[src/rtl/snake_vga_pkg.sv]
// Shared constants, colour IDs and FSM state type for the snake VGA frame-buffer clients.
package snake_vga_pkg;

  localparam int unsigned SPIXEL_X_WIDTH = 5;
  localparam int unsigned SPIXEL_Y_WIDTH = 5;
  localparam int unsigned SPIXEL_X_MAX   = 31;
  localparam int unsigned SPIXEL_Y_MAX   = 23;
  localparam int unsigned PIXEL_X_MAX    = 639;
  localparam int unsigned PIXEL_Y_MAX    = 479;
  localparam int unsigned ADDR_WIDTH     = 19;
  localparam int unsigned COLOR_ID_WIDTH = 8;

  localparam int unsigned LINE_STRIDE = PIXEL_X_MAX + 1;
  localparam int unsigned CELL_W      = LINE_STRIDE / (SPIXEL_X_MAX + 1);
  localparam int unsigned CELL_H      = (PIXEL_Y_MAX + 1) / (SPIXEL_Y_MAX + 1);
  localparam int unsigned OFFS_WIDTH  = 5;
  localparam int unsigned NUM_SAMPLES = 5;
  localparam int unsigned SIDX_WIDTH  = 3;

  localparam logic [COLOR_ID_WIDTH-1:0] COLOR_BG    = 8'h00;
  localparam logic [COLOR_ID_WIDTH-1:0] COLOR_BODY  = 8'h0f;
  localparam logic [COLOR_ID_WIDTH-1:0] COLOR_HEAD  = 8'hff;
  localparam logic [COLOR_ID_WIDTH-1:0] COLOR_APPLE = 8'hf9;

  typedef enum logic [2:0] {
    IDLE,
    CALC,
    ISSUE,
    DRAIN,
    DONE
  } rsp_state_e;

  // Linear offset of sample k from the cell origin: centre first, then the four inset corners.
  function automatic logic [ADDR_WIDTH-1:0] sample_offset(input logic [SIDX_WIDTH-1:0] k);
    int unsigned off;
    case (k)
      3'd0:    off = (CELL_H / 2) * LINE_STRIDE + CELL_W / 2;
      3'd1:    off = LINE_STRIDE + 1;
      3'd2:    off = LINE_STRIDE + CELL_W - 2;
      3'd3:    off = (CELL_H - 2) * LINE_STRIDE + 1;
      3'd4:    off = (CELL_H - 2) * LINE_STRIDE + CELL_W - 2;
      default: off = 0;
    endcase
    return ADDR_WIDTH'(off);
  endfunction

endpackage

[src/rtl/spixel_addr_calc.sv]
// Combinational map from logical cell plus in-cell pixel offset to frame-buffer address.
module spixel_addr_calc
  import snake_vga_pkg::*;
(
  input  logic [SPIXEL_X_WIDTH-1:0] x,
  input  logic [SPIXEL_Y_WIDTH-1:0] y,
  input  logic [OFFS_WIDTH-1:0]     dx,
  input  logic [OFFS_WIDTH-1:0]     dy,
  output logic [ADDR_WIDTH-1:0]     addr_c
);

  logic [ADDR_WIDTH-1:0] px;
  logic [ADDR_WIDTH-1:0] py;

  always_comb begin
    px     = ADDR_WIDTH'(x) * ADDR_WIDTH'(CELL_W) + ADDR_WIDTH'(dx);
    py     = ADDR_WIDTH'(y) * ADDR_WIDTH'(CELL_H) + ADDR_WIDTH'(dy);
    addr_c = py * ADDR_WIDTH'(LINE_STRIDE) + px;
  end

endmodule

[src/rtl/read_superpixel.sv]
// Reads five sample pixels of one 20x20 cell and reports its colour and whether the samples disagree.
module read_superpixel
  import snake_vga_pkg::*;
#(
  parameter int unsigned RD_LATENCY = 2
) (
  input  logic                      clk,
  input  logic                      rst,
  input  logic [SPIXEL_X_WIDTH-1:0] x,
  input  logic [SPIXEL_Y_WIDTH-1:0] y,
  input  logic                      ireq,
  output logic                      obusy,
  output logic                      odone,
  output logic [COLOR_ID_WIDTH-1:0] odata,
  output logic                      omixed,
  output logic                      oerr,
  output logic [ADDR_WIDTH-1:0]     oaddr,
  output logic                      ordreq,
  input  logic [COLOR_ID_WIDTH-1:0] irdata
);

  rsp_state_e                  state_q, state_d;
  logic [SPIXEL_X_WIDTH-1:0]   x_q, x_d;
  logic [SPIXEL_Y_WIDTH-1:0]   y_q, y_d;
  logic [ADDR_WIDTH-1:0]       base_q, base_d;
  logic [SIDX_WIDTH-1:0]       issue_idx_q, issue_idx_d;
  logic [2:0]                  drain_cnt_q, drain_cnt_d;
  logic [RD_LATENCY-1:0]       vld_q, vld_d;
  logic [SIDX_WIDTH-1:0]       cap_idx_q, cap_idx_d;
  logic [COLOR_ID_WIDTH-1:0]   centre_q, centre_d;
  logic                        mixed_q, mixed_d;
  logic                        obusy_q, obusy_d;
  logic                        odone_q, odone_d;
  logic [COLOR_ID_WIDTH-1:0]   odata_q, odata_d;
  logic                        omixed_q, omixed_d;
  logic                        oerr_q, oerr_d;
  logic [ADDR_WIDTH-1:0]       oaddr_q, oaddr_d;
  logic                        ordreq_q, ordreq_d;

  logic [ADDR_WIDTH-1:0]       base_c;
  logic                        cap_vld;
  logic                        mixed_now;

  spixel_addr_calc u_addr_calc (
    .x      (x_q),
    .y      (y_q),
    .dx     (OFFS_WIDTH'(0)),
    .dy     (OFFS_WIDTH'(0)),
    .addr_c (base_c)
  );

  assign obusy  = obusy_q;
  assign odone  = odone_q;
  assign odata  = odata_q;
  assign omixed = omixed_q;
  assign oerr   = oerr_q;
  assign oaddr  = oaddr_q;
  assign ordreq = ordreq_q;

  always_comb begin
    state_d     = state_q;
    x_d         = x_q;
    y_d         = y_q;
    base_d      = base_q;
    issue_idx_d = issue_idx_q;
    drain_cnt_d = drain_cnt_q;
    cap_idx_d   = cap_idx_q;
    centre_d    = centre_q;
    mixed_d     = mixed_q;
    odone_d     = 1'b0;
    odata_d     = odata_q;
    omixed_d    = omixed_q;
    oerr_d      = oerr_q;
    oaddr_d     = oaddr_q;
    ordreq_d    = 1'b0;

    // Read-data valid follows each issued read by exactly RD_LATENCY cycles.
    vld_d[0] = ordreq_q;
    for (int i = 1; i < int'(RD_LATENCY); i++) begin
      vld_d[i] = vld_q[i-1];
    end

    cap_vld   = vld_q[RD_LATENCY-1];
    mixed_now = mixed_q | (cap_vld && (cap_idx_q != '0) && (irdata != centre_q));
    if (cap_vld) begin
      if (cap_idx_q == '0) centre_d = irdata;
      mixed_d   = mixed_now;
      cap_idx_d = SIDX_WIDTH'(cap_idx_q + 3'd1);
    end

    case (state_q)
      IDLE: begin
        if (ireq) begin
          x_d       = x;
          y_d       = y;
          cap_idx_d = '0;
          mixed_d   = 1'b0;
          if ((32'(y) > SPIXEL_Y_MAX) || (32'(x) > SPIXEL_X_MAX)) begin
            state_d  = DONE;
            odone_d  = 1'b1;
            oerr_d   = 1'b1;
            odata_d  = '0;
            omixed_d = 1'b0;
          end else begin
            state_d = CALC;
          end
        end
      end
      CALC: begin
        base_d      = base_c;
        oaddr_d     = base_c + sample_offset(3'd0);
        ordreq_d    = 1'b1;
        issue_idx_d = '0;
        state_d     = ISSUE;
      end
      ISSUE: begin
        if (issue_idx_q == SIDX_WIDTH'(NUM_SAMPLES - 1)) begin
          drain_cnt_d = '0;
          state_d     = DRAIN;
        end else begin
          issue_idx_d = SIDX_WIDTH'(issue_idx_q + 3'd1);
          oaddr_d     = base_q + sample_offset(SIDX_WIDTH'(issue_idx_q + 3'd1));
          ordreq_d    = 1'b1;
        end
      end
      DRAIN: begin
        // The last sample lands in the final drain cycle, so fold it in directly.
        if (drain_cnt_q == 3'(RD_LATENCY - 1)) begin
          state_d  = DONE;
          odone_d  = 1'b1;
          odata_d  = centre_q;
          omixed_d = mixed_now;
          oerr_d   = 1'b0;
        end else begin
          drain_cnt_d = 3'(drain_cnt_q + 3'd1);
        end
      end
      DONE: state_d = IDLE;
      default: state_d = IDLE;
    endcase

    obusy_d = (state_d != IDLE);
  end

  always_ff @(posedge clk) begin
    if (rst) begin
      state_q     <= IDLE;
      x_q         <= '0;
      y_q         <= '0;
      base_q      <= '0;
      issue_idx_q <= '0;
      drain_cnt_q <= '0;
      vld_q       <= '0;
      cap_idx_q   <= '0;
      centre_q    <= '0;
      mixed_q     <= 1'b0;
      obusy_q     <= 1'b0;
      odone_q     <= 1'b0;
      odata_q     <= '0;
      omixed_q    <= 1'b0;
      oerr_q      <= 1'b0;
      oaddr_q     <= '0;
      ordreq_q    <= 1'b0;
    end else begin
      state_q     <= state_d;
      x_q         <= x_d;
      y_q         <= y_d;
      base_q      <= base_d;
      issue_idx_q <= issue_idx_d;
      drain_cnt_q <= drain_cnt_d;
      vld_q       <= vld_d;
      cap_idx_q   <= cap_idx_d;
      centre_q    <= centre_d;
      mixed_q     <= mixed_d;
      obusy_q     <= obusy_d;
      odone_q     <= odone_d;
      odata_q     <= odata_d;
      omixed_q    <= omixed_d;
      oerr_q      <= oerr_d;
      oaddr_q     <= oaddr_d;
      ordreq_q    <= ordreq_d;
    end
  end

endmodule
[config.mk]
export PLATFORM = ihp-sg13g2
export DESIGN_NAME = read_superpixel
export DESIGN_NICKNAME = d
export VERILOG_FILES = /design/src/rtl/snake_vga_pkg.sv /design/src/rtl/spixel_addr_calc.sv /design/src/rtl/read_superpixel.sv
export SDC_FILE = /design/constraint.sdc
export NUM_CORES = 1
export LEC_CHECK = 0
export BUFFER_PORTS_ARGS = -buffer_cell sg13g2_buf_2
export CAP_MARGIN = 10
export CORE_MARGIN = 22
export CORE_UTILIZATION = 50
export DETAILED_ROUTE_END_ITERATION = 7
export PLACE_DENSITY_LB_ADDON = 0.1
export SYNTH_ARGS = -nofsm -noshare
export SYNTH_HDL_FRONTEND = slang
export SYNTH_SLANG_ARGS = --single-unit
[constraint.sdc]
create_clock -name clk -period 2.2 [get_ports clk]
set_input_delay 0.44 -clock clk [delete_from_list [all_inputs] [get_ports clk]]
set_output_delay 0.44 -clock clk [all_outputs]
set_load 0.01 [all_outputs]
==> flow_summary_export.csv, run 1 <==
group,metric,value,unit
outcome,status,"complete, but fails checks",
outcome,violations,"fanout limit",
logic_synthesis,ys_ff_latch,82,
logic_synthesis,yosys_warnings,1,
layout,layout_common_cells,"82 x dfrbpq_1, 82 x tiehi, 80 x nand2_1",
timing,min_period_over_period,0.811,
setup_path,startpoint_type,"register",
logic_synthesis,synth_cell_type_count,40,
power,irDropWorstVdd,3.68,mV
layout,n_antenna_cell,0,
placement,place_ws,0.473,ns
logic_synthesis,syn_inst,630,
global_routing,antenna_found_initial,0,
route,final_antenna_net_count,0,
layout,syn2layout_area_growth,13.2,%
route,drc,0,
setup_path,crit_path_start,"issue_idx_q[2]$_SDFFE_PP0P_",
power,powerDensity,331,mW/mm^2
timing,fin_crit,1.78,ns
setup_path,critical_path_class,"reg2reg",
timing,rsz0062_at_grt,"no",
power,p_leak,531,nW
global_routing,overflow,0,
clock_tree,cts.sinks,82,
timing,whs,0.262,ns
clock_tree,clkSlewWorstSetupHoldPaths,0.04,ns
logic_synthesis,ys_seq_area_frac,0.428,
floorplanning,nWellTaps,0,
logic_synthesis,netlist_area,0.00939,mm^2
global_routing,grt_first_pass_wirelength,28800,um
timing,hold_violations,0,
route,vias_per_cell,5.69,
clock_tree,cts_root_buf,"buf_4",
route,wl,17700,um
hold_path,hold_start,"vld_q[0]$_SDFF_PP0_",
route,vias,4502,
timing,setup_slack,0.416,ns
route,metal4WireLength,326,um
layout,fin_cells,791,
route,avgRoutedWirePerCell,22.3,um
clock_tree,h-tree-depth,4,
setup_path,end_kind,"register",
timing,drv_fanout,1,
clock_tree,cts_buffer_depth,2,
floorplanning,ios,53,
layout,final.fill_count,1095,
logic_synthesis,syn_area_per_cell,14.9,um^2
timing,fin_setup_tns,0,ns
setup_path,cp.required,2.39,ns
clock_tree,numCtsBuffers,17,
clock_tree,postCtsSetupRepairBufs,0,
timing,fmax,0.561,GHz
layout,layout-drive-gt1-share,0.105,
setup_path,r2r-start,"issue_idx_q[2]$_SDFFE_PP0P_",
floorplanning,initial_core_util,0.504,
timing,setup_viol,0,
placement,hpwl,14100,um
global_routing,grt_usage,0.0746,
global_routing,grt_pass1_vias,4698,
clock_tree,insertion_delay,0.34,ns
layout,num-nets-final,800,
logic_synthesis,synthFlopType,"dfrbpq_1",
placement,place_congestion,0.513,
placement,place_inst,760,
route,wl_metal3,7760,um
setup_path,crit_fanout,8,
clock_tree,tritoncts,"done",
layout,final_area,0.0106,mm^2
setup_path,cp_data_arrival_time,1.97,ns
route,drt_iter0_markers,237,
floorplanning,coreArea,0.0186,mm^2
global_routing,grt_max_degree,17,
timing,final_max_slew_viol_count,0,
timing,tightestPinTransition,0.344,ns
placement,dpl_cell_area,0.0102,mm^2
floorplanning,fp.dieW,181,um
floorplanning,num_rows,36,
placement,io_buffers,52,
clock_tree,cts_hold_buf,0,
floorplanning,dieArea,0.0328,mm^2
route,first_pass_iters,4,
floorplanning,die_y,181,um
timing,slew_headroom,0.863,
timing,clock_skew,0.00930,ns
job,cap_violations,0,
hold_path,hold_path.class,"reg2reg",
clock_tree,ctsResizeCount,0,
route,wl_metal2,9580,um
==> synth_stat cells, types with 2 or more instances <==
cell type | n | area [um^2]
buf_8 | 10 | 236
a21o_1 | 9 | 114
buf_4 | 7 | 102
dfrbpq_1 | 82 | 4020
nand2b_1 | 12 | 109
buf_1 | 28 | 203
o21ai_1 | 27 | 245
nor4_1 | 3 | 32.7
nand2_1 | 80 | 581
a221oi_1 | 20 | 290
nand3b_1 | 2 | 25.4
nand4_1 | 2 | 21.8
inv_1 | 17 | 92.5
mux2_1 | 2 | 36.3
nand3_1 | 10 | 90.7
and3_1 | 3 | 38.1
nand2_2 | 2 | 21.8
and4_1 | 2 | 29.0
xor2_1 | 21 | 305
nor3_1 | 22 | 200
and2_1 | 17 | 154
buf_2 | 8 | 72.6
mux2_2 | 2 | 39.9
or2_1 | 8 | 72.6
nor2b_1 | 17 | 154
a21oi_1 | 73 | 662
nor2_1 | 76 | 552
xnor2_1 | 28 | 406
inv_2 | 4 | 29.0
a22oi_1 | 26 | 282
==> report_power, final <==
part	total [mW]	switching, mW	internal [mW]
clock network	0.981	0.413	0.568
registers	2.15	0.0399	2.11
logic	0.383	0.235	0.148
total	3.51	0.688	2.82
==> final timing paths <==
check	depth (start not counted)	end	slack (ns)
setup / recovery	9	oaddr[16]$_SDFFE_PP0P_	0.42
hold / removal	1	vld_q[1]$_SDFF_PP0_	0.26
setup reg to reg	9	oaddr[16]$_SDFFE_PP0P_	0.42
hold reg to reg	1	vld_q[1]$_SDFF_PP0_	0.26
==> per-stage QoR <==
step                       util  total power, mW
after CTS                 0.571             3.53
after floorplan               -             2.45
final                     0.571             3.51
after detailed placement  0.546             2.55
after global routing      0.571             3.65
after global placement    0.546             2.55
==> cells by family after synthesis <==
group | share of synthesized area
DFF | 0.428
and+or+nand+nor | 0.233
AOI/OAI and AO/OA | 0.171
buffers and inverters | 0.0831
muxes | 0.00812
xor gates and xnor gates | 0.0758
other | 0.000773
==> per-layer routing <==
metal / up-vias / GRT usage / part of all wire
Metal5: - / 0 / 0
Metal4: 0 / 0 / 0.018
Metal3: 80 / 0.116 / 0.44
Metal2: 2004 / 0.192 / 0.54
Metal1: 2418 / - / -
==> state kept, by name (all words and copies together) (netlist names), 5 cells and up <==
name / count
centre_q: 8
odata: 8
x_q: 5
base_q: 17
oaddr: 19
y_q: 5
==> cell type report <==
cell class,instances,area (um^2),share of cell area
multi-input combinational,472,4580,0.431
sequential,82,4020,0.378
timing repair buffer,103,842,0.0792
tie,82,595,0.0560
clock buffer,17,392,0.0369
inverter,21,122,0.0114
clock inverter,14,76.2,0.00717
==> critical path, stage by stage, from the launching register on <==
cell and delay, ns:
dfrbpq_1 0.20, buf_1 0.18, nand2b_2 0.12, and2_1 0.17, a22oi_1 0.19, a221oi_1 0.13, nor4_2 0.26, nand3b_1 0.15
xor2_1 0.07, a221oi_1 0.15
Power figures use the tool's default switching activity.
==> inputs of run 2 (changes only) <==
- clock period: 2.2 -> 1.7 ns (I/O delays scaled with it)
==> run 2 against run 1 <==
Net effect: the flow still finishes with violations (fanout limit); hold slack worse by 0.086 ns; wire length is 1.5% lower; core utilization is 0.71 points higher; non-clock buffer count is 16 higher; first-iteration DRC count is 7.6% lower; power is 29% higher; final cell count is 2.0% higher; critical path type unchanged; largest cell class unchanged.
==> flow_summary_export.csv, run 2 (synthesis results as in run 1) <==
group,metric,value,unit
setup_path,path_cells,"buf_1 -> a21oi_1 -> o21ai_1 -> buf_2 -> a221oi_1 -> nor4_2 -> nand3b_1 -> xor2_1 -> a221oi_1",
clock_tree,tritoncts,"done",
setup_path,startpoint_type,"register",
floorplanning,coreArea,0.0186,mm^2
setup_path,critical_path_class,"reg2reg",
route,top_layer_used,"Metal4",
global_routing,grt_usage,0.0731,
layout,fin_util,0.578,
layout,n_antenna_cell,0,
clock_tree,insertion_delay,0.34,ns
layout,final.fill_count,1050,
route,final_antenna_net_count,0,
floorplanning,dieArea,0.0328,mm^2
timing,fmax,0.616,GHz
setup_path,end_kind,"register",
route,wl_metal3,7570,um
timing,slew_headroom,0.891,
floorplanning,nWellTaps,0,
timing,min_period_over_period,0.955,
placement,dpl_cell_area,0.0103,mm^2
setup_path,cp_data_arrival_time,1.81,ns
placement,hpwl,14000,um
timing,tightestPinTransition,0.274,ns
global_routing,grt_max_degree,17,
route,vias_per_cell,5.63,
floorplanning,ios,53,
layout,largest_register_ffs,19,
layout,multiInputGateArea,0.00458,mm^2
timing,fin_crit,1.62,ns
job,cap_violations,0,
timing,final_max_slew_viol_count,0,
clock_tree,cts_hold_buf,0,
floorplanning,die_y,181,um
route,wl,17400,um
clock_tree,cts.sinks,82,
clock_tree,h-tree-depth,4,
clock_tree,numCtsBuffers,17,
route,metal4WireLength,357,um
global_routing,antenna_found_initial,0,
power,powerDensity,422,mW/mm^2
clock_tree,cts_root_buf,"buf_4",
timing,clock_skew,0.00638,ns
layout,layout_common_cells,"82 x dfrbpq_1, 82 x tiehi, 80 x nand2_1",
route,drt_iter0_markers,219,
placement,place_congestion,0.516,
setup_path,worst_path_most_repeated_cell,"a221oi_1",
timing,hold_violations,0,
timing,drv_fanout,1,
power,p_leak,533,nW
power,irDropWorstVdd,12.6,mV
layout,layout-drive-gt1-share,0.110,
global_routing,grt_pass1_vias,4629,
timing,fin_setup_tns,0,ns
setup_path,crit_fanout,8,
route,drc,0,
setup_path,cp.required,1.89,ns
outcome,violations,"fanout limit",
layout,num-nets-final,816,
setup_path,cpMaxStageDelayCell,"dfrbpq_1",
layout,syn2layout_area_growth,14.6,%
route,vias,4546,
global_routing,grt_first_pass_wirelength,28200,um
floorplanning,initial_core_util,0.504,
layout,regArea,0.00402,mm^2
floorplanning,num_rows,36,
hold_path,hold_path.class,"in2reg",
clock_tree,clkSlewWorstSetupHoldPaths,0.04,ns
clock_tree,cts_buffer_depth,2,
global_routing,overflow,0,
setup_path,critPathMaxStageDelay,0.28,ns
layout,final_area,0.0108,mm^2
route,wl_metal2,9460,um
outcome,status,"complete, but fails checks",
route,avgRoutedWirePerCell,21.5,um
timing,setup_viol,0,
route,first_pass_iters,4,
floorplanning,fp.dieW,181,um
placement,io_buffers,52,
[run 2: cell count changes in the layout (fill, tap and decap cells not counted), sizes merged]
cell,before,now
buf,120,136
[run 2: path summary, 6_finish.rpt]
check / from / to / slack [ns] / cells after the start
hold / removal: y[0] / y_q[0]$_SDFFE_PP0P_ / 0.18 / 3
setup reg to reg: issue_idx_q[2]$_SDFFE_PP0P_ / oaddr[16]$_SDFFE_PP0P_ / 0.08 / 9
setup / recovery: issue_idx_q[2]$_SDFFE_PP0P_ / oaddr[16]$_SDFFE_PP0P_ / 0.08 / 9
hold reg to reg: vld_q[0]$_SDFF_PP0_ / vld_q[1]$_SDFF_PP0_ / 0.26 / 1
[run 2: cell type report]
cell class,count,share of cell area
clock buffer,17,0.0364
clock inverter,14,0.00708
inverter,21,0.0113
multi-input combinational,472,0.426
sequential,82,0.373
tie,82,0.0553
timing repair buffer,119,0.0904
[run 2: critical path, delay by kind of cell (launching register included)]
family / cells / cell delay [ns]
compound gates: 4 / 0.42
flops: 1 / 0.28
buf+inv: 2 / 0.30
xor+xnor: 1 / 0.07
simple gates: 2 / 0.40
[run 2: metrics by stage]
stage	total power [mW]	instances	hold slack (ns)	setup slack, ns
finish	4.54	807	0.176	0.0761
detailed placement	3.31	773	0.253	0.0500
global route	4.73	807	0.151	-0.00707
global placement	3.30	773	0.251	0.144
CTS	4.58	804	0.156	0.0364
floorplan	3.17	711	0.246	0.254
[run 2: report_power, final]
group	switching, mW	total (mW)	internal, mW
registers	0.0488	2.78	2.73
clock network	0.521	1.26	0.734
logic	0.308	0.506	0.198
total	0.878	4.54	3.66
[run 2: timing repair]
item | in CTS | in global routing
gates resized for setup | 0 | 3
setup endpoints to repair | 0 | 7
setup buffers | 0 | 3
[run 2: metal layers]
metal | track usage | vias up
Metal3 | 0.115 | 79
Metal5 | 0 | -
Metal2 | 0.185 | 2009
Metal1 | - | 2458
Metal4 | 0 | 0
==> inputs of run 3 (changes only) <==
- RECOVER_POWER: not set -> 50
==> run 3 against run 2 <==
Net effect: the run still ends with fanout limit unresolved; core utilization fell by 0.32 points; count of clock-buffer cells in the layout did not move; clock power barely moved; critical path type unchanged; critical endpoint unchanged.
==> flow_summary_export.csv, run 3 (synthesis results as in run 1) <==
group,metric,value,unit
setup_path,cp_data_arrival_time,1.82,ns
layout,final_area,0.0107,mm^2
route,drt_iter0_markers,232,
global_routing,grt_max_degree,17,
timing,drv_fanout,1,
timing,hold_violations,0,
timing,clock_skew,0.00580,ns
clock_tree,cts_root_buf,"buf_4",
layout,fin_cells,807,
timing,min_period_over_period,0.955,
setup_path,r2r_end,"oaddr[16]$_SDFFE_PP0P_",
route,final_antenna_net_count,0,
placement,place_congestion,0.516,
global_routing,antenna_found_initial,0,
clock_tree,h-tree-depth,4,
floorplanning,ios,53,
timing,final_max_slew_viol_count,0,
placement,place_inst,773,
timing,fin_setup_tns,0,ns
clock_tree,numCtsBuffers,17,
job,cap_violations,0,
timing,fin_crit,1.62,ns
global_routing,grt_pass1_vias,4629,
outcome,violations,"fanout limit",
layout,n_antenna_cell,0,
route,vias,4566,
setup_path,startpoint_type,"register",
floorplanning,die_y,181,um
timing,slew_headroom,0.893,
setup_path,r2r-start,"issue_idx_q[2]$_SDFFE_PP0P_",
layout,num-nets-final,816,
global_routing,overflow,0,
floorplanning,nWellTaps,0,
floorplanning,num_rows,36,
global_routing,grt_first_pass_wirelength,28200,um
placement,io_buffers,52,
power,switching_share,0.194,
power,powerDensity,423,mW/mm^2
floorplanning,dieArea,0.0328,mm^2
setup_path,cp.required,1.89,ns
layout,syn2layout_area_growth,14.0,%
floorplanning,fp.dieW,181,um
route,top_layer_used,"Metal4",
timing,tightestPinTransition,0.269,ns
route,wl_metal2,9310,um
setup_path,crit_fanout,8,
setup_path,end_kind,"register",
timing,fmax,0.616,GHz
route,wl_metal3,7600,um
layout,layout-drive-gt1-share,0.0694,
placement,dpl_cell_area,0.0103,mm^2
route,vias_per_cell,5.66,
power,p_seq_frac,0.613,
setup_path,crit_end,"oaddr[16]$_SDFFE_PP0P_",
route,drc,0,
power,p_comb_frac,0.110,
route,first_pass_iters,4,
power,irDropWorstVdd,12.6,mV
hold_path,hold_path.class,"in2reg",
clock_tree,cts.sinks,82,
clock_tree,insertion_delay,0.34,ns
layout,layout_common_cells,"95 x buf_1, 82 x dfrbpq_1, 82 x tiehi",
route,metal4WireLength,438,um
floorplanning,coreArea,0.0186,mm^2
setup_path,reg2reg_slack,0.08,ns
route,wl,17400,um
clock_tree,clkSlewWorstSetupHoldPaths,0.04,ns
power,p_int,3.65,mW
floorplanning,initial_core_util,0.504,
power,p_leak,532,nW
global_routing,grt_usage,0.0731,
clock_tree,cts_buffer_depth,2,
outcome,status,"complete, but fails checks",
timing,setup_viol,0,
power,p_clk_frac,0.278,
layout,layout_commonest_cell,"buf_1",
power,power,4.53,mW
setup_path,r2r_cells,9,
setup_path,crit_path_start,"issue_idx_q[2]$_SDFFE_PP0P_",
route,avgRoutedWirePerCell,21.5,um
power,netSwitchingPower,878,uW
setup_path,critical_path_class,"reg2reg",
layout,largest_register_ffs,19,
placement,hpwl,14000,um
clock_tree,tritoncts,"done",
-- run 3: changes by cell type in the layout (fill, tap and decap cells not counted) --
cell	delta
buf_1	+33
buf_2	-33
-- run 3: power groups by stage --
stage               Clock, mW  Combinational [mW]  Sequential (mW)
floorplan                   0               0.375             2.79
global placement            0               0.501             2.80
detailed placement          0               0.505             2.81
CTS                      1.29               0.507             2.78
global route             1.37               0.563             2.78
finish                   1.26               0.496             2.78
-- run 3: final cells by class --
type	count	area [um^2]
multi-input combinational	472	4580
fill	1071	7920
tie	82	595
clock buffer	17	392
inverter	21	122
clock inverter	14	76.2
sequential	82	4020
timing repair buffer	119	913
-- run 3: stage by stage --
stage               setup slack, ns  hold slack (ns)   util
finish                       0.0759            0.175  0.575
global route               -0.00707            0.151  0.575
CTS                          0.0364            0.156  0.576
detailed placement           0.0500            0.253  0.551
global placement              0.144            0.251  0.551
floorplan                     0.254            0.246      -
-- run 3: worst min-delay path by stage --
| stage | startpoint | to | slack (ns) | cells after the start |
|---|---|---|---|---|
| 2_1_floorplan | vld_q[0]$_SDFF_PP0_ | vld_q[1]$_SDFF_PP0_ | 0.25 | 1 |
| 6_report | y[0] | y_q[0]$_SDFFE_PP0P_ | 0.17 | 3 |
| 4_1_cts | y[0] | y_q[0]$_SDFFE_PP0P_ | 0.16 | 3 |
| 5_1_grt | y[0] | y_q[0]$_SDFFE_PP0P_ | 0.15 | 3 |
| 3_3_place_gp | vld_q[0]$_SDFF_PP0_ | vld_q[1]$_SDFF_PP0_ | 0.25 | 1 |
| 3_5_place_dp | vld_q[0]$_SDFF_PP0_ | vld_q[1]$_SDFF_PP0_ | 0.25 | 1 |
-- run 3: critical path, stage by stage (launching register included) --
cell      delay, ns
dfrbpq_1       0.28
buf_1          0.19
a21oi_1        0.09
o21ai_1        0.10
buf_2          0.11
a221oi_1       0.09
nor4_2         0.25
nand3b_1       0.15
xor2_1         0.07
a221oi_1       0.13
-- run 3: routing by layer --
layer	vias to the layer above	track usage
Metal2	2023	0.185
Metal4	0	0
Metal5	-	0
Metal1	2459	-
Metal3	84	0.115
-- run 3: what timing repair did --
action / CTS / global route
hold buffers: 0 / 0
setup endpoints to repair: 0 / 7
gates resized for setup: 0 / 3
setup buffers: 0 / 3
endpoints found under the hold margin: 0 / 0
